The PDK used here is IHP SG13G2 with a modified .lib file: the timing, capacitance and power values were changed, while the .lef, .gds and wire RC files are unchanged. All results below are for the modified .lib, and differ from what the original PDK gives.

### config.mk
export PLATFORM = ihp-sg13g2
export DESIGN_NAME = punit_ctrl_seq
export DESIGN_NICKNAME = d
export VERILOG_FILES = /design/src/rtl/punit_ctrl_seq.sv
export SDC_FILE = /design/constraint.sdc
export NUM_CORES = 1
export LEC_CHECK = 0
export ABC_AREA = 0
export CORE_ASPECT_RATIO = 0.75
export CORE_MARGIN = 22
export CORE_UTILIZATION = 55
export DETAILED_ROUTE_END_ITERATION = 12
export DONT_BUFFER_PORTS = 1
export LIB_FILES = /design/modified/sg13g2_stdcell_typ_1p20V_25C.lib
export PLACE_DENSITY = 0.76
export SYNTH_ARGS = -nofsm -noshare
export SYNTH_HDL_FRONTEND = slang
export SYNTH_SLANG_ARGS = --single-unit
### constraint.sdc
create_clock -name clk_i -period 1.15 [get_ports clk_i]
set_input_delay 0.115 -clock clk_i [delete_from_list [all_inputs] [get_ports clk_i]]
set_output_delay 0.115 -clock clk_i [all_outputs]
set_load 0.01 [all_outputs]
### src/rtl/punit_ctrl_seq.sv
// Control sequencer for the processing unit: fetch over stb/ack, decode ALU R/I instructions, drive datapath controls.
// Optional fetch-timeout error state is enabled by defining PUNIT_TIMEOUT_EN.
//
// state     | meaning
// FETCH     | 000 request instruction at PC, wait for ack
// DECODE    | 001 controls valid from latched IR, illegal check
// EXECUTE   | 010 ALU operates, controls held
// WRITEBACK | 100 one register-file write strobe, PC advances
// ERROR     | 111 fetch timed out, everything quiet until reset
module punit_ctrl_seq #(
    parameter int                ADDR_W      = 12,
    parameter int                REG_AW      = 3,
    parameter int                IMM_W       = 8,
    parameter logic [ADDR_W-1:0] RESET_PC    = '0,
    parameter int                TIMEOUT_CYC = 16,
    localparam int               INST_W      = 4 + 2*REG_AW + IMM_W
) (
    input  logic              clk_i,
    input  logic              rst_i,
    input  logic              clkEn_i,
    output logic [ADDR_W-1:0] inst_adr_o,
    output logic              inst_stb_o,
    input  logic [INST_W-1:0] inst_dat_i,
    input  logic              inst_ack_i,
    output logic [1:0]        RegMux_c_o,
    output logic              RegWrt_c_o,
    output logic              op2_c_o,
    output logic [3:0]        ALUOp_c_o,
    output logic [REG_AW-1:0] rd_o,
    output logic [REG_AW-1:0] rs_o,
    output logic [REG_AW-1:0] rs2_o,
    output logic [IMM_W-1:0]  immed_o,
    output logic [2:0]        state_o,
    output logic              illegal_o,
    output logic              err_o
);

    typedef enum logic [2:0] {
        S_FETCH     = 3'b000,
        S_DECODE    = 3'b001,
        S_EXECUTE   = 3'b010,
        S_WRITEBACK = 3'b100,
        S_ERROR     = 3'b111
    } state_t;

    state_t            state;
    logic [ADDR_W-1:0] pc;

    logic [3:0] op_in;
    logic [2:0] func_in;
    logic       rtype_in;
    logic       legal_in;

    // Decode straight off the bus so controls are registered on the same edge that latches the IR.
    assign op_in    = inst_dat_i[INST_W-1 -: 4];
    assign func_in  = inst_dat_i[2:0];
    assign rtype_in = (op_in == 4'b1110);
    assign legal_in = (op_in[3:2] == 2'b00) || (rtype_in && !func_in[2]);

`ifdef PUNIT_TIMEOUT_EN
    localparam int TMO_W = $clog2(TIMEOUT_CYC) + 1;
    localparam logic [TMO_W-1:0] TMO_LOAD = TMO_W'(TIMEOUT_CYC - 1);
    logic [TMO_W-1:0] tmo_cnt;
`endif

    always_ff @(posedge clk_i or posedge rst_i) begin
        if (rst_i) begin
            state      <= S_FETCH;
            pc         <= RESET_PC;
            RegWrt_c_o <= 1'b0;
            op2_c_o    <= 1'b0;
            ALUOp_c_o  <= 4'b0000;
            rd_o       <= '0;
            rs_o       <= '0;
            rs2_o      <= '0;
            immed_o    <= '0;
            illegal_o  <= 1'b0;
`ifdef PUNIT_TIMEOUT_EN
            tmo_cnt    <= TMO_LOAD;
`endif
        end else if (clkEn_i) begin
            case (state)
                S_FETCH: begin
                    if (inst_ack_i) begin
                        state     <= S_DECODE;
                        rd_o      <= inst_dat_i[INST_W-5 -: REG_AW];
                        rs_o      <= inst_dat_i[INST_W-5-REG_AW -: REG_AW];
                        rs2_o     <= inst_dat_i[IMM_W-1 -: REG_AW];
                        immed_o   <= inst_dat_i[IMM_W-1:0];
                        illegal_o <= !legal_in;
                        op2_c_o   <= legal_in && rtype_in;
                        if (!legal_in)
                            ALUOp_c_o <= 4'b0000;
                        else if (rtype_in)
                            ALUOp_c_o <= {1'b0, func_in};
                        else
                            ALUOp_c_o <= op_in;
`ifdef PUNIT_TIMEOUT_EN
                        tmo_cnt   <= TMO_LOAD;
                    end else if (tmo_cnt == '0) begin
                        state     <= S_ERROR;
                    end else begin
                        tmo_cnt   <= tmo_cnt - 1'b1;
`endif
                    end
                end
                S_DECODE: begin
                    illegal_o <= 1'b0;
                    if (illegal_o) begin
                        // Illegal word is skipped: no execute/writeback, move on to the next address.
                        state     <= S_FETCH;
                        pc        <= pc + 1'b1;
                        op2_c_o   <= 1'b0;
                        ALUOp_c_o <= 4'b0000;
                        rd_o      <= '0;
                        rs_o      <= '0;
                        rs2_o     <= '0;
                        immed_o   <= '0;
                    end else begin
                        state     <= S_EXECUTE;
                    end
                end
                S_EXECUTE: begin
                    state      <= S_WRITEBACK;
                    RegWrt_c_o <= 1'b1;
                end
                S_WRITEBACK: begin
                    state      <= S_FETCH;
                    pc         <= pc + 1'b1;
                    RegWrt_c_o <= 1'b0;
                    op2_c_o    <= 1'b0;
                    ALUOp_c_o  <= 4'b0000;
                    rd_o       <= '0;
                    rs_o       <= '0;
                    rs2_o      <= '0;
                    immed_o    <= '0;
                end
                S_ERROR: begin
                    state <= S_ERROR;
                end
                default: begin
                    state <= S_FETCH;
                end
            endcase
        end
    end

    assign inst_adr_o = pc;
    assign inst_stb_o = (state == S_FETCH);
    assign state_o    = state;
    assign RegMux_c_o = 2'b00;

`ifdef PUNIT_TIMEOUT_EN
    assign err_o = (state == S_ERROR);
`else
    assign err_o = 1'b0;
`endif

endmodule
### ihp-sg13g2_excerpts/config.mk
# Some lines of ihp-sg13g2/config.mk
# The design's config.mk overrides what is set with ?=.
export DONT_USE_CELLS += \
sg13g2_lgcp_1 \
sg13g2_sighold \
sg13g2_slgcp_1 \
sg13g2_dfrbp_2
export CORE_MARGIN ?= 17.5
export PLACE_DENSITY ?= 0.65
export MIN_ROUTING_LAYER    ?= Metal2
export MAX_ROUTING_LAYER    ?= Metal5
### ihp-sg13g2_excerpts/tech.lef
# Some lines of ihp-sg13g2/lef/sg13g2_tech.lef
LAYER Metal1
  TYPE ROUTING ;
  DIRECTION HORIZONTAL ;
  PITCH 0.42 ;
  WIDTH 0.16 ;
END Metal1
LAYER Metal2
  TYPE ROUTING ;
  DIRECTION VERTICAL ;
  PITCH 0.48 ;
  WIDTH 0.20 ;
END Metal2
LAYER Metal3
  TYPE ROUTING ;
  DIRECTION HORIZONTAL ;
  PITCH 0.42 ;
  WIDTH 0.20 ;
END Metal3
LAYER Metal4
  TYPE ROUTING ;
  DIRECTION VERTICAL ;
  PITCH 0.48 ;
  WIDTH 0.20 ;
END Metal4
LAYER Metal5
  TYPE ROUTING ;
  DIRECTION HORIZONTAL ;
  PITCH 0.42 ;
  WIDTH 0.20 ;
END Metal5
# Some lines of ihp-sg13g2/lef/sg13g2_stdcell.lef
SITE CoreSite
  CLASS CORE ;
  SIZE 0.48 BY 3.78 ;
END CoreSite
### ihp-sg13g2_excerpts/setRC.tcl
# Some lines of ihp-sg13g2/setRC.tcl
# kohm/um and pF/um, for estimates until the routed wires are extracted.
set_layer_rc -layer Metal2 -resistance 2.53519E-03 -capacitance 1.69121E-04
set_layer_rc -layer Metal3 -resistance 1.54329E-03 -capacitance 1.82832E-04
set_layer_rc -layer Metal4 -resistance 6.31424E-04 -capacitance 1.66454E-04
set_layer_rc -layer Metal5 -resistance 6.84051E-04 -capacitance 8.57431E-05
set_wire_rc -signal -resistance 2.07259E-03 -capacitance 1.73072E-04
set_wire_rc -clock -resistance 2.48603E-03 -capacitance 1.44812E-04
### ihp-sg13g2_excerpts/modified/cells.lib
/* modified .lib (not the original values) */
/* Excerpt of the modified library that the flow read. Cells: for some kinds of gate, the type with
   the most total area after synthesis (run 1). It also covers part of the worst setup path after
   layout (run 1). Delay tables are given for some arcs of that path, cut to the rows and columns
   near its slews and loads. Where several tables fit an arc's edges, the slowest sets its delay;
   tables that set no delay on this path are left out. The other tables are samples, cut to their
   first index points. Other cells, attributes and tables are omitted. */
/* /design/modified/sg13g2_stdcell_typ_1p20V_25C.lib (modified) */
library (sg13g2_stdcell_typ_1p20V_25C) {
  delay_model : table_lookup;
  capacitive_load_unit (1,pf);
  leakage_power_unit : "1pW";
  time_unit : "1ns";
  voltage_unit : "1V";
  nom_voltage : 1.2;
  power_lut_template (POWER_7x7ds1) {
    variable_1 : input_transition_time;
    variable_2 : total_output_net_capacitance;
  }
  lu_table_template (TIMING_DELAY_7x7ds1) {
    variable_1 : input_net_transition;
    variable_2 : total_output_net_capacitance;
  }
  power_lut_template (passive_POWER_7x1ds1) {
    variable_1 : input_transition_time;
  }
  cell (sg13g2_a21o_1) {
    area : 12.7008;
    cell_leakage_power : 120.305;
    pin (X) {
      direction : "output";
      function : "((A1*A2)+B1)";
    }
    pin (A1) {
      direction : "input";
      capacitance : 0.00220124;
    }
    pin (A2) {
      direction : "input";
      capacitance : 0.00227395;
    }
    pin (B1) {
      direction : "input";
      capacitance : 0.00213162;
    }
  }
  cell (sg13g2_a21oi_1) {
    area : 9.072;
    pin (Y) {
      direction : "output";
      function : "!((A1*A2)+B1)";
      timing () {
        related_pin : "A1";
        timing_sense : negative_unate;
        timing_type : combinational;
        cell_rise (TIMING_DELAY_7x7ds1) {
          index_1 ("0.0186, 0.0966");
          index_2 ("0.001, 0.0234, 0.039");
          values ( \
            "0.0436265, 0.166194, 0.249924", \
            "0.0675625, 0.196381, 0.280506" \
          );
        }
      }
    }
    pin (A1) {
      direction : "input";
      capacitance : 0.00244128;
    }
    pin (A2) {
      direction : "input";
      capacitance : 0.00247009;
    }
    pin (B1) {
      direction : "input";
      capacitance : 0.00233141;
    }
  }
  cell (sg13g2_and4_1) {
    area : 14.5152;
    cell_leakage_power : 98.7408;
    pin (X) {
      direction : "output";
      function : "(A*B*C*D)";
      timing () {
        related_pin : "A";
        timing_sense : positive_unate;
        timing_type : combinational;
        cell_rise (TIMING_DELAY_7x7ds1) {
          index_1 ("0.0186, 0.0966, 0.174");
          index_2 ("0.001, 0.0234");
          values ( \
            "0.0591672, 0.102258", \
            "0.0748072, 0.118255", \
            "0.087581, 0.131505" \
          );
        }
      }
    }
    pin (A) {
      direction : "input";
      capacitance : 0.00189582;
    }
    pin (B) {
      direction : "input";
      capacitance : 0.00199663;
    }
    pin (C) {
      direction : "input";
      capacitance : 0.00199295;
    }
    pin (D) {
      direction : "input";
      capacitance : 0.00199932;
    }
  }
  cell (sg13g2_buf_1) {
    area : 7.2576;
    cell_leakage_power : 88.2536;
    pin (X) {
      direction : "output";
      function : "A";
      timing () {
        related_pin : "A";
        timing_sense : positive_unate;
        timing_type : combinational;
        cell_fall (TIMING_DELAY_7x7ds1) {
          index_1 ("0.0186, 0.0966, 0.174");
          index_2 ("0.0234, 0.039");
          values ( \
            "0.0550244, 0.0728147", \
            "0.0724894, 0.0903134", \
            "0.0833666, 0.101246" \
          );
        }
      }
    }
    pin (A) {
      direction : "input";
      capacitance : 0.00167491;
    }
  }
  cell (sg13g2_dfrbpq_1) {
    area : 48.9888;
    cell_leakage_power : 347.151;
    pin (Q) {
      direction : "output";
      function : "IQ";
      timing () {
        related_pin : "CLK";
        timing_sense : non_unate;
        timing_type : rising_edge;
        cell_fall (TIMING_DELAY_7x7ds1) {
          index_1 ("0.0186, 0.0966");
          index_2 ("0.001, 0.0234, 0.039");
          values ( \
            "0.121885, 0.165203, 0.192547", \
            "0.151596, 0.195014, 0.222466" \
          );
        }
      }
    }
    pin (CLK) {
      direction : "input";
      capacitance : 0.00196647;
      internal_power () {
        rise_power (passive_POWER_7x1ds1) {
          index_1 ("0.0186, 0.0966, 0.174");
          values ( \
            "0.0111573, 0.0107671, 0.0107938" \
          );
        }
      }
    }
    pin (D) {
      direction : "input";
      capacitance : 0.00100793;
    }
    pin (RESET_B) {
      direction : "input";
      capacitance : 0.00361153;
    }
    ff (IQ,IQN) {
      clear : "RESET_B'";
      clocked_on : "CLK";
      next_state : "D";
    }
  }
  cell (sg13g2_inv_1) {
    area : 5.4432;
    cell_leakage_power : 35.2818;
    pin (Y) {
      direction : "output";
      function : "!(A)";
      timing () {
        related_pin : "A";
        timing_sense : negative_unate;
        timing_type : combinational;
        cell_rise (TIMING_DELAY_7x7ds1) {
          index_1 ("0.0186, 0.0966");
          index_2 ("0.001, 0.0234");
          values ( \
            "0.0119275, 0.0492402", \
            "0.0231034, 0.0738798" \
          );
        }
      }
    }
    pin (A) {
      direction : "input";
      capacitance : 0.00260938;
    }
  }
  cell (sg13g2_mux2_1) {
    area : 18.144;
    cell_leakage_power : 128.096;
    pin (X) {
      direction : "output";
      function : "(!S*A0)+(S*A1)";
      timing () {
        related_pin : "A0";
        timing_sense : positive_unate;
        timing_type : combinational;
        cell_rise (TIMING_DELAY_7x7ds1) {
          index_1 ("0.0186, 0.0966");
          index_2 ("0.001, 0.0234, 0.039");
          values ( \
            "0.0396589, 0.0751092, 0.0973921", \
            "0.0574862, 0.0931036, 0.115435" \
          );
        }
      }
      internal_power () {
        related_pin : "S";
        rise_power (POWER_7x7ds1) {
          index_1 ("0.0186, 0.0966, 0.174");
          index_2 ("0.001, 0.0234");
          values ( \
            "0.0165197, 0.0172124", \
            "0.0163535, 0.017011", \
            "0.0162967, 0.0168254" \
          );
        }
      }
    }
    pin (A0) {
      direction : "input";
      capacitance : 0.00189077;
    }
    pin (A1) {
      direction : "input";
      capacitance : 0.00196153;
    }
    pin (S) {
      direction : "input";
      capacitance : 0.00343421;
    }
  }
  cell (sg13g2_nand3b_1) {
    area : 12.7008;
    pin (Y) {
      direction : "output";
      function : "!(!A_N*B*C)";
      timing () {
        related_pin : "A_N";
        timing_sense : positive_unate;
        timing_type : combinational;
        cell_fall (TIMING_DELAY_7x7ds1) {
          index_1 ("0.0186, 0.0966, 0.174");
          index_2 ("0.001, 0.0234");
          values ( \
            "0.060157, 0.169105", \
            "0.0850901, 0.194053", \
            "0.100434, 0.209456" \
          );
        }
      }
    }
    pin (A_N) {
      direction : "input";
      capacitance : 0.00188918;
    }
    pin (B) {
      direction : "input";
      capacitance : 0.00252713;
    }
    pin (C) {
      direction : "input";
      capacitance : 0.00254136;
    }
  }
  cell (sg13g2_nand4_1) {
    area : 10.8864;
    cell_leakage_power : 96.1504;
    pin (Y) {
      direction : "output";
      function : "!(A*B*C*D)";
      timing () {
        related_pin : "C";
        timing_sense : negative_unate;
        timing_type : combinational;
        cell_fall (TIMING_DELAY_7x7ds1) {
          index_1 ("0.0966, 0.174, 0.3294, 0.6408");
          index_2 ("0.001, 0.0234, 0.039");
          values ( \
            "0.0828236, 0.226811, 0.323921", \
            "0.0969828, 0.247404, 0.345063", \
            "0.117897, 0.284393, 0.385169", \
            "0.146027, 0.34745, 0.457102" \
          );
        }
      }
    }
    pin (A) {
      direction : "input";
      capacitance : 0.00244038;
    }
    pin (B) {
      direction : "input";
      capacitance : 0.00255879;
    }
    pin (C) {
      direction : "input";
      capacitance : 0.00257471;
    }
    pin (D) {
      direction : "input";
      capacitance : 0.00254944;
    }
  }
  cell (sg13g2_nor2b_1) {
    area : 9.072;
    cell_leakage_power : 91.1806;
    pin (Y) {
      direction : "output";
      function : "!(A+!B_N)";
      timing () {
        related_pin : "A";
        timing_sense : negative_unate;
        timing_type : combinational;
        cell_rise (TIMING_DELAY_7x7ds1) {
          index_1 ("0.0186, 0.0966, 0.174");
          index_2 ("0.001, 0.0234, 0.039");
          values ( \
            "0.0324962, 0.154641, 0.237596", \
            "0.0535938, 0.187091, 0.270152", \
            "0.064967, 0.217858, 0.302228" \
          );
        }
      }
      internal_power () {
        related_pin : "B_N";
        rise_power (POWER_7x7ds1) {
          index_1 ("0.0186, 0.0966, 0.174");
          index_2 ("0.001, 0.0234, 0.039");
          values ( \
            "0.00502072, 0.00521318, 0.00519944", \
            "0.00490607, 0.00515243, 0.00526023", \
            "0.0048677, 0.00509397, 0.00510183" \
          );
        }
      }
    }
    pin (A) {
      direction : "input";
      capacitance : 0.0019295;
    }
    pin (B_N) {
      direction : "input";
      capacitance : 0.00149551;
    }
  }
  cell (sg13g2_o21ai_1) {
    area : 9.072;
    cell_leakage_power : 59.5208;
    pin (Y) {
      direction : "output";
      function : "!((A1+A2)*B1)";
      timing () {
        related_pin : "A1";
        timing_sense : negative_unate;
        timing_type : combinational;
        cell_rise (TIMING_DELAY_7x7ds1) {
          index_1 ("0.0186, 0.0966");
          index_2 ("0.001, 0.0234, 0.039");
          values ( \
            "0.062831, 0.210209, 0.311125", \
            "0.0896274, 0.24067, 0.341852" \
          );
        }
      }
    }
    pin (A1) {
      direction : "input";
      capacitance : 0.0028321;
    }
    pin (A2) {
      direction : "input";
      capacitance : 0.0028061;
    }
    pin (B1) {
      direction : "input";
      capacitance : 0.00269609;
    }
  }
  cell (sg13g2_or2_1) {
    area : 9.072;
    cell_leakage_power : 62.0433;
    pin (X) {
      direction : "output";
      function : "(A+B)";
      timing () {
        related_pin : "A";
        timing_sense : positive_unate;
        timing_type : combinational;
        cell_rise (TIMING_DELAY_7x7ds1) {
          index_1 ("0.0186, 0.0966");
          index_2 ("0.001, 0.0234");
          values ( \
            "0.0529847, 0.115001", \
            "0.0879186, 0.150426" \
          );
        }
      }
    }
    pin (A) {
      direction : "input";
      capacitance : 0.00229594;
    }
    pin (B) {
      direction : "input";
      capacitance : 0.00213632;
    }
  }
  cell (sg13g2_tielo) {
    area : 7.2576;
    cell_leakage_power : 51.4847;
    pin (L_LO) {
      direction : "output";
      function : "0";
    }
  }
  cell (sg13g2_xnor2_1) {
    area : 14.5152;
    cell_leakage_power : 167.5;
    pin (Y) {
      direction : "output";
      function : "!(A^B)";
      timing () {
        related_pin : "B";
        timing_sense : positive_unate;
        timing_type : combinational;
        when : "A";
        cell_fall (TIMING_DELAY_7x7ds1) {
          index_1 ("0.0186, 0.0966");
          index_2 ("0.001, 0.0234");
          values ( \
            "0.0374087, 0.0848588", \
            "0.0540582, 0.102763" \
          );
        }
      }
    }
    pin (A) {
      direction : "input";
      capacitance : 0.00460987;
    }
    pin (B) {
      direction : "input";
      capacitance : 0.00417241;
    }
  }
}
# results with the modified .lib
; ---- Yosys cells after proc, flatten, opt, wreduce, memory -nomap -nowiden
; Cells that the tools add are included.
[word_totals]
word_cells = 60
inputBits = 22
ff_bits = 39
[classes]
n_reduce_logical = 16
n_eq_ne = 7
mux = 26
add_sub_neg = 1
[ops]
columns = op, count
row1 = case mux 3 bit (3 select lines), 3
row2 = case mux 12 bit (2 select lines), 1
row3 = case mux 8 bit (3 select lines), 1
row4 = 2-to-1 mux 4 bit, 4
row5 = 2-to-1 mux 8 bit, 2
row6 = 2-to-1 mux 3 bit, 5
row7 = adder 12 x 1 -> 12 bit (second input constant), 1
row8 = 2-to-1 mux 12 bit, 1
row9 = case mux 3 bit (4 select lines), 1
row10 = case mux 4 bit (3 select lines), 1
row11 = equality test 3 bit (second input constant), 2
row12 = AND reduction 3 bit, 2
row13 = nonzero test 2 bit, 3
row14 = equality test 4 bit (second input constant), 1
row15 = case mux 1 bit (2 select lines), 2
row16 = AND reduction 2 bit, 2
row17 = AND reduction 4 bit, 1
row18 = equality test 3 x 1 -> 1 bit (second input constant), 1
row19 = equality test 3 x 2 -> 1 bit (second input constant), 1
row20 = zero test 3 bit, 1
row21 = 2-to-1 mux 1 bit, 3
row22 = case mux 1 bit (3 select lines), 1
row23 = nonzero test 3 bit, 1
row24 = logical AND 1 bit, 2
row25 = other kinds (6), 7

; ---- Longest topological paths before layout
; Gate-level depths: netlist (run 1).
[depth]
word_depth = 6
ltp_mapped = 7

; ---- Worst setup path before layout (run 1)
; Ideal clock, no wire load.
[synth_path]
path_kind = flip-flop to flip-flop
startpoint = reg state[2], in the netlist state_o[2]
endpoint = reg pc[9], in the netlist inst_adr_o[9]
synth_period_minus_slack_ns = 0.736
setup_ns = 0.092
path_slack_ns = 0.414
arrival_ns = 0.645
required_time_ns = 1.058
path_stages_with_launch = 6
path_cell_list = dfrbpq_1 buf_16 nand3b_1 a21o_2 nor4_1 xor2_1
[synth_via]
elab_chain_len = 3
word_cells_on_any_way = 6
[synth_rtl]
columns = element, line_no
row1 = "start, declared", 46  ; state_t state;
row2 = "start signal, assigned", 68  ; state <= S_FETCH;
row3 = "start signal, assigned", 85  ; state <= S_DECODE;
row4 = "start signal, assigned", 111  ; state <= S_FETCH;
row5 = equality test 3 x 1 -> 1 bit or equality test 3 bit (tied branches), 82  ; case (state)
row6 = inequality test 2 bit (no line) or nonzero test 2 bit (tied branches), n/a
row7 = AND reduction 3 bit (no line), n/a
row8 = "end signal, assigned", 112  ; pc <= pc + 1'b1;
row9 = "end signal, assigned", 129  ; pc <= pc + 1'b1;
row10 = "end, declared", 47  ; logic [ADDR_W-1:0] pc;
; Parallel ways exist; a longest one is shown, timed or not.
; A chain may end at the register's enable or synchronous reset.

; ---- Worst setup path after layout (run 1)
[layout_path]
startpoint = reg state[2], in the netlist state_o[2]
endpoint = reg pc[6], in the netlist inst_adr_o[6]
; The elaborated chain is that of the path after synthesis.

; ---- Cells and area after synthesis (run 1), for the excerpt's cell types
[synth_cells_by_type]
columns = cell, count, area_um2
row1 = dfrbpq_1, 34, 1665.6
row2 = mux2_1, 17, 308.4
row3 = nor2b_1, 15, 136.1
row4 = xnor2_1, 8, 116.1
row5 = buf_1, 12, 87.1
row6 = nand4_1, 6, 65.3
row7 = o21ai_1, 7, 63.5
row8 = a21o_1, 3, 38.1
row9 = inv_1, 7, 38.1
row10 = a21oi_1, 3, 27.2
row11 = or2_1, 2, 18.1
row12 = and4_1, 1, 14.5
row13 = nand3b_1, 1, 12.7
row14 = tielo, 1, 7.3
row15 = other types (13), 39, 437.3
row16 = all cells, 156, 3035.5

; ---- Worst setup path after layout (run 1), arc by arc
; Loads are pin plus wire capacitance. Wire resistance can move a delay away from a plain table lookup.
[layout_launch]
path_kind = flip-flop to flip-flop
launch_clock_arrival_ns = 0.0940
[layout_arcs]
columns = cell, pins, edges, wire_delay_in_ns, input_slew_ns, load_pF, cell_delay_ns
row1 = dfrbpq_1, CLK -> Q, rise -> fall, 0.0000, 0.0161, 0.0181, 0.1539
row2 = buf_1, A -> X, fall -> fall, 0.0001, 0.0501, 0.0275, 0.0666
row3 = nand3b_1, A_N -> Y, fall -> fall, 0.0003, 0.0466, 0.0098, 0.1120
row4 = a21oi_1, A1 -> Y, fall -> rise, 0.0000, 0.0854, 0.0276, 0.2144
row5 = nand4_1, C -> Y, rise -> fall, 0.0006, 0.2300, 0.0059, 0.1390
row6 = xnor2_1, B -> Y, fall -> fall, 0.0001, 0.0915, 0.0056, 0.0629
[layout_capture]
arrival_ns = 0.8439
required_time_ns = 1.1543
path_slack_ns = 0.3103

# results with the modified .lib
==> results.cfg, run 1 <==
[status]
status = finished clean

[sta]
rsz0062_at_grt = no
worst_pin_slew_ns = 0.230
slew_headroom_pct = 90.8
min_period_ns = 0.840
drv_fanout = 0
max_freq_mhz = 1190
finalClockSkew_ns = 0.00243
setup_viol = 0
hold_viol = 0
fin_tns_setup_ns = 0
drv_slew = 0
finalCritPeriodShare_pct = 73.0

[floorplanning]
die_y_um = 108
dieWidth_um = 130
taps = 0
rows = 16
start_util_pct = 58.7
dieArea_mm2 = 0.0141
num_io_pins = 65
core-area_mm2 = 0.00517

[final_layout]
area_growth_pct = 4.54
drive_gt1_share_pct = 9.30
antenna_cells = 0
post-route-util_pct = 61.4
nNetsFinal = 190

[worst_setup_path]
setup.worst_path.start_class = flip-flop
worstSetupPathType = reg -> reg
critPathCaptureType = flip-flop
crit_family = simple AND/OR/NAND/NOR gates
arrival_ns = 0.84
ff2ff_path_depth = 5
reg2reg_slack_ns = 0.31
crit_path_top_delay_cell = a21oi_1
path_cells = buf_1, nand3b_1, a21oi_1, nand4_1, xnor2_1
crit_fanout = 8
r2r_start = state_o[2]
critical_path_buf_inv_count = 1
crit_path_max_incr_delay_ns = 0.21
rr_endpoint = inst_adr_o[6]
cp.required_ns = 1.15

[detailed_routing]
routed_via_density = 6.69
highest_layer = Metal4
antenna_left = 0
drt-total-wl_um = 5690
wire_per_inst_um = 33.1
metal2Wirelength_um = 3060
drtPass1Iterations = 4
vias = 1150
drtIter0Drc = 53
wl_metal3_um = 2450
drc = 0
wl_metal4_um = 184

[placed_design]
port_buffers = 0
gp_congestion = 0.540
post-dp-hpwl_um = 4570

[synthesis]
avgSynthCellArea_um2 = 19.5
ys_ff_latch = 34
yosys.cell_count.top_type = dfrbpq_1
ys_warn_count = 1
netlist_area_mm2 = 0.00304
synth-main-ff-cell = dfrbpq_1
synthTopCellsByCount = 34 x dfrbpq_1, 17 x mux2_1, 15 x nor2b_1
synth_area_leaders = dfrbpq_1 55%, mux2_1 10%, nor2b_1 4.5%
syn_inst = 156
synth_top_cell_by_area = dfrbpq_1
synth_top_area_share_pct = 54.9
synth.distinct_cells = 27
ys_seq_area_share_pct = 54.9

[global_routing]
grt_antenna_before_repair = 0
grt_usage_pct = 5.69
grt_pass1_vias = 1182
grt_pass1_wl_um = 8690
overflow = 0
grt_start_max_net_pins = 9

[pwr]
power_frac_comb_pct = 22.2
pwr-share-clk_pct = 17.8
p_seq_share_pct = 60.0
p_int_w = 0.00335
p_sw_w = 0.000863
p_leak_nw = 121
sw_frac_of_total_pct = 20.5
vdd_drop_max_uv = 5590
power_density_mw_per_mm2 = 1330

[clock_tree]
cts_setup_buffers = 0
clockBufferDepth = 2
clk_latency_ns = 0.10
cts_resized = 0
cts_tree = built
cts.sinks = 34
clkTransAtPathRegs_ns = 0.02
cts_root_buffer = buf_4
holdBufCountCts = 0
cts_buffers = 9
h-tree-depth = 3

[min_path]
hold_end = state_o[2]
hold_depth = 3
hold_path_class = in -> reg
holdCritStartpoint = clkEn_i

[job]
cap_viol_max_count = 0
==> placed cells by master (no fill, tap or decap), types with 2 or more instances in the layout <==
| cell | n |
|---|---|
| nand2_1 | 8 |
| a221oi_1 | 2 |
| mux2_1 | 17 |
| a21o_1 | 3 |
| buf_1 | 11 |
| nor2b_1 | 15 |
| or2_1 | 2 |
| dfrbpq_1 | 34 |
| nand2b_1 | 4 |
| xor2_1 | 5 |
| inv_1 | 7 |
| xnor2_1 | 8 |
| o21ai_1 | 7 |
| nor3_1 | 2 |
| buf_2 | 6 |
| a21oi_1 | 3 |
| nor4_1 | 4 |
| tielo | 5 |
| buf_4 | 9 |
| nand4_1 | 6 |
| nor2_1 | 5 |
| nand3_1 | 4 |
==> worst max-delay path by stage <==
| stage | end | from | slack [ns] | cells past startpoint |
|---|---|---|---|---|
| 2_1_floorplan | inst_adr_o[9] | state_o[2] | 0.41 | 5 |
| 3_3_place_gp | inst_adr_o[11] | state_o[2] | 0.35 | 5 |
| 3_5_place_dp | inst_adr_o[9] | state_o[2] | 0.32 | 5 |
| 4_1_cts | inst_adr_o[6] | state_o[2] | 0.30 | 5 |
| 5_1_grt | inst_adr_o[6] | state_o[2] | 0.24 | 5 |
| 6_report | inst_adr_o[6] | state_o[2] | 0.31 | 5 |
==> tightest hold or removal path: cells and delay by family <==
kind | cells | cell delay, ns
simple gates | 1 | 0.03
compound gates | 1 | 0.03
buf+inv | 1 | 0.02
==> flip-flops by register name, indices dropped and copies added (netlist names) <==
| name | count |
|---|---|
| state_o | 3 |
| immed_o | 6 |
| ALUOp_c_o | 2 |
| RegWrt_c_o | 1 |
| inst_adr_o | 12 |
| rs_o | 3 |
| op2_c_o | 1 |
| rs2_o | 2 |
| rd_o | 3 |
| illegal_o | 1 |
==> kinds of logic after synthesis <==
logic type,count (synthesis),share of synthesized area (%)
xor gates and xnor gates,13,6.22
DFF,34,54.9
buffers and inverters,21,6.40
other,1,0.239
and+or+nand+nor,54,16.4
muxes,17,10.2
AOI/OAI and AO/OA,16,5.68
==> metal layers <==
metal / vias up / GRT usage [%]
Metal1: 575 / -
Metal2: 530 / 14.7
Metal3: 45 / 8.76
Metal4: 0 / 0
Metal5: - / 0
==> final cells by class <==
class | instances | area (um^2)
inverter | 7 | 38.1
tie | 5 | 36.3
sequential | 34 | 1670
clock buffer | 15 | 185
multi-input combinational | 100 | 1170
timing repair buffer | 11 | 79.8
fill | 252 | 1990
==> metrics by stage <==
stage / worst slack [ns] / total power [W] / hold slack, ns / instance area, um^2 / instances
after floorplan: 0.414 / 0.00336 / 0.197 / 3060 / 160
after global placement: 0.352 / 0.00346 / 0.217 / 2990 / 157
after detailed placement: 0.316 / 0.00349 / 0.217 / 2990 / 157
after CTS: 0.304 / 0.00426 / 0.120 / 3170 / 172
after global routing: 0.236 / 0.00443 / 0.131 / 3170 / 172
final: 0.310 / 0.00421 / 0.125 / 3170 / 172
==> power by group through the flow <==
stage               registers [W]  logic [W]  clock network, W
floorplan                 0.00241   0.000949                 0
global placement          0.00254   0.000915                 0
detailed placement        0.00255   0.000942                 0
CTS                       0.00255   0.000944          0.000765
global route              0.00259    0.00103          0.000813
finish                    0.00252   0.000937          0.000750
Power figures use the tool's default switching activity.
==> inputs of run 2 (changes only) <==
==> constraint.sdc (replaced) <==
create_clock -name clk_i -period 0.8 [get_ports clk_i]
set_input_delay 0.08 -clock clk_i [delete_from_list [all_inputs] [get_ports clk_i]]
set_output_delay 0.08 -clock clk_i [all_outputs]
set_load 0.01 [all_outputs]
# results with the modified .lib
==> results.cfg, run 2 (synthesized netlist as in run 1, its figures left out) <==
[status]
status = finished clean

[final_layout]
antenna_cells = 0
drive_gt1_share_pct = 10.0
layout_commonest_cell = dfrbpq_1
nNetsFinal = 198
layout_common_cells = 34 x dfrbpq_1, 18 x buf_1, 17 x mux2_1
area_growth_pct = 6.58
largest_reg_flops = 12
nFillCells = 249

[clock_tree]
cts.sinks = 34
cts_buffers = 9
holdBufCountCts = 0
h-tree-depth = 3
cts_setup_buffers = 0
clkTransAtPathRegs_ns = 0.02
cts_tree = built
clk_latency_ns = 0.10
cts_root_buffer = buf_4
cts_resized = 0
clockBufferDepth = 2

[sta]
hold_viol = 0
drv_slew = 0
timing.hold.ws_ns = 0.0918
setup_viol = 0
drv_fanout = 0
min_period_ns = 0.725
worst_pin_slew_ns = 0.176
rsz0062_at_grt = no
worst_slack_ns = 0.0748
max_freq_mhz = 1380
finalCritPeriodShare_pct = 90.6
fin_tns_setup_ns = 0
finalClockSkew_ns = 0.00387
slew_headroom_pct = 93.0

[worst_setup_path]
critPathCaptureType = flip-flop
arrival_ns = 0.73
crit_family = simple AND/OR/NAND/NOR gates
cp.required_ns = 0.80
path_cells = nand2b_1, a21o_2, nor4_1, xor2_1
worstSetupPathType = reg -> reg
crit_path_max_incr_delay_ns = 0.18
setup.worst_path.start_class = flip-flop
critical_path_buf_inv_count = 0
crit_fanout = 6
crit_path_top_delay_cell = nor4_1

[min_path]
hold_path_class = in -> reg

[global_routing]
grt_pass1_wl_um = 8570
grt_antenna_before_repair = 0
grt_start_max_net_pins = 9
overflow = 0
grt_usage_pct = 5.57
grt_pass1_vias = 1219

[floorplanning]
core-area_mm2 = 0.00517
start_util_pct = 58.7
taps = 0
dieWidth_um = 130
dieArea_mm2 = 0.0141
rows = 16
num_io_pins = 65
die_y_um = 108

[detailed_routing]
vias = 1105
routed_via_density = 6.14
antenna_left = 0
drt-total-wl_um = 5440
drtPass1Iterations = 4
drc = 0
drtIter0Drc = 74
wire_per_inst_um = 30.2

[job]
cap_viol_max_count = 0

[pwr]
p_sw_w = 0.00124
p_seq_share_pct = 56.7
finalPower_w = 0.00613
p_leak_nw = 118
power_frac_comb_pct = 25.8
pwr-share-clk_pct = 17.5
power_density_mw_per_mm2 = 1900
vdd_drop_max_uv = 11700
p_int_w = 0.00489
sw_frac_of_total_pct = 20.2

[placed_design]
gp_congestion = 0.553
port_buffers = 0
post-dp-hpwl_um = 4390
place_ws_ns = 0.0705
[run 2: through the flow]
step / instance area [um^2] / instances / util, %
after floorplan: 3060 / 160 / -
after global placement: 3050 / 165 / 59.0
after detailed placement: 3050 / 165 / 59.0
after CTS: 3230 / 180 / 62.6
after global routing: 3240 / 180 / 62.6
final: 3240 / 180 / 62.6
[run 2: worst paths after layout]
check,startpoint,endpoint,slack [ns],depth (start not counted)
max in group asynchronous,rst_i,immed_o[4],0.44,3
worst max-delay path,state_o[0],inst_adr_o[11],0.07,4
worst max register to register,state_o[0],inst_adr_o[11],0.07,4
worst min register to register,inst_adr_o[11],inst_adr_o[11],0.21,1
min in group asynchronous,rst_i,inst_adr_o[8],0.15,1
worst min-delay path,clkEn_i,state_o[2],0.09,3
[run 2: final cells by class]
cell class	count	area [um^2]	area share, %
multi-input combinational	100	1170	36.2
tie	5	36.3	1.12
clock buffer	15	185	5.72
timing repair buffer	19	140	4.32
sequential	34	1670	51.5
inverter	7	38.1	1.18
[run 2: power by group through the flow]
| stage | clock network [W] | registers, W | logic (W) |
|---|---|---|---|
| detailed placement | 0 | 0.00351 | 0.00159 |
| finish | 0.00107 | 0.00348 | 0.00158 |
| CTS | 0.00110 | 0.00351 | 0.00159 |
| floorplan | 0 | 0.00347 | 0.00136 |
| global placement | 0 | 0.00351 | 0.00155 |
| global route | 0.00117 | 0.00355 | 0.00173 |
[run 2: worst min-delay path, cell delays in order]
cell and delay (ns):
inv_1 0.02, nand2_1 0.02, o21ai_1 0.04
[run 2: routing by layer]
metal   up-vias  routed length [um]  share of wire [%]  GRT usage (%)
Metal1      589                   -                  -              -
Metal2      494                2940                 54           13.6
Metal3       20                2390                 44           9.18
Metal4        2                  94                1.7              0
Metal5        -                  10               0.18              0
==> inputs of run 3 (changes only) <==
--- a/config.mk
+++ b/config.mk
@@ -11,6 +11,7 @@
 export CORE_UTILIZATION = 55
 export DETAILED_ROUTE_END_ITERATION = 12
 export DONT_BUFFER_PORTS = 1
+export HOLD_SLACK_MARGIN = 0.1
 export LIB_FILES = /design/modified/sg13g2_stdcell_typ_1p20V_25C.lib
 export PLACE_DENSITY = 0.76
 export SYNTH_ARGS = -nofsm -noshare
# results with the modified .lib
==> results.cfg, run 3 (synthesized netlist as in run 1, its figures left out) <==
[pwr]
p_seq_share_pct = 56.7
p_leak_nw = 117
p_int_w = 0.00490
vdd_drop_max_uv = 11600
power_frac_comb_pct = 25.8
p_sw_w = 0.00124
sw_frac_of_total_pct = 20.2
power_density_mw_per_mm2 = 1890
pwr-share-clk_pct = 17.5

[sta]
drv_fanout = 0
drv_slew = 0
hold_viol = 0
rsz0062_at_grt = no
max_freq_mhz = 1380
worst_pin_slew_ns = 0.175
slew_headroom_pct = 93.0
min_period_ns = 0.726
fin_tns_setup_ns = 0
worst_slack_ns = 0.0744
finalClockSkew_ns = 0.00376
setup_viol = 0
finalCritPeriodShare_pct = 90.7

[min_path]
hold_path_class = in -> reg
holdCritStartpoint = inst_dat_i[13]

[global_routing]
grt_usage_pct = 5.61
grt_pass1_wl_um = 8650
grt_start_max_net_pins = 9
overflow = 0
grt_antenna_before_repair = 0
grt_pass1_vias = 1231

[worst_setup_path]
crit_path_max_incr_delay_ns = 0.18
r2r_start = state_o[0]
path_cells = nand2b_1, a21o_2, nor4_1, xor2_1
worstSetupPathType = reg -> reg
critical_path_buf_inv_count = 0
arrival_ns = 0.73
critPathCaptureType = flip-flop
crit_path_top_delay_cell = nor4_1
setup.worst_path.start_class = flip-flop
cp.required_ns = 0.80
crit_family = simple AND/OR/NAND/NOR gates
critPathLaunch = state_o[0]
crit_fanout = 6

[clock_tree]
clockBufferDepth = 2
clk_latency_ns = 0.10
cts_root_buffer = buf_4
clkTransAtPathRegs_ns = 0.02
cts_tree = built
cts.sinks = 34
cts_setup_buffers = 0
cts_buffers = 9
h-tree-depth = 3

[detailed_routing]
drtPass1Iterations = 5
drc = 0
wire_per_inst_um = 30.2
antenna_left = 0
vias = 1103
routed_via_density = 6.09
drt-total-wl_um = 5460
drtIter0Drc = 68

[final_layout]
largest_reg_flops = 12
area_growth_pct = 7.11
drive_gt1_share_pct = 9.94
layout_common_cells = 34 x dfrbpq_1, 18 x buf_1, 17 x mux2_1
antenna_cells = 0
nNetsFinal = 199
layout_commonest_cell = dfrbpq_1

[floorplanning]
dieArea_mm2 = 0.0141
core-area_mm2 = 0.00517
die_y_um = 108
dieWidth_um = 130
taps = 0
rows = 16
start_util_pct = 58.7
num_io_pins = 65

[placed_design]
port_buffers = 0
place_ws_ns = 0.0705
gp_congestion = 0.553
post-dp-hpwl_um = 4390

[status]
status = finished clean

[job]
cap_viol_max_count = 0
run 3: path summary, 6_finish.rpt:
path	endpoint	slack, ns	depth (start not counted)
max in group asynchronous	immed_o[4]	0.44	3
worst min register to register	inst_adr_o[11]	0.21	1
worst min-delay path	rd_o[2]	0.11	2
worst max-delay path	inst_adr_o[11]	0.07	4
min in group asynchronous	inst_adr_o[8]	0.15	1
worst max register to register	inst_adr_o[11]	0.07	4
run 3: stage by stage:
step                      total power [W]  hold slack, ns  util [%]  std cells  area (um^2)
final                             0.00614           0.112      62.9        181         3250
after global routing              0.00646           0.103      62.9        181         3250
after CTS                         0.00620           0.106      62.9        181         3250
after detailed placement          0.00510           0.188      59.0        165         3050
after global placement            0.00506           0.183      59.0        165         3050
after floorplan                   0.00483           0.175         -        160         3060
run 3: layout make-up:
class,instances,area (um^2)
fillers,248,1920
flip-flops and latches,34,1670
multi-input cells,100,1170
clock buffers,15,185
repair buffers,20,156
inverters,7,38.1
tie cells,5,36.3
run 3: power groups by stage:
stage / registers, W / logic (W) / clock network [W]
4_1_cts: 0.00351 / 0.00159 / 0.00110
2_1_floorplan: 0.00347 / 0.00136 / 0
3_3_place_gp: 0.00351 / 0.00155 / 0
3_5_place_dp: 0.00351 / 0.00159 / 0
6_report: 0.00348 / 0.00158 / 0.00107
5_1_grt: 0.00355 / 0.00174 / 0.00117
run 3: what timing repair did:
item,4_1_cts,5_1_grt
endpoints found under the setup margin,0,4
resized for setup,0,1
hold endpoints to repair,2,0
hold buffers,1,0
run 3: metal layers:
metal / track usage [%] / vias up / wire length, um
Metal1: - / 592 / -
Metal2: 13.7 / 487 / 2920
Metal3: 9.25 / 22 / 2420
Metal4: 0 / 2 / 103
Metal5: 0 / - / 10
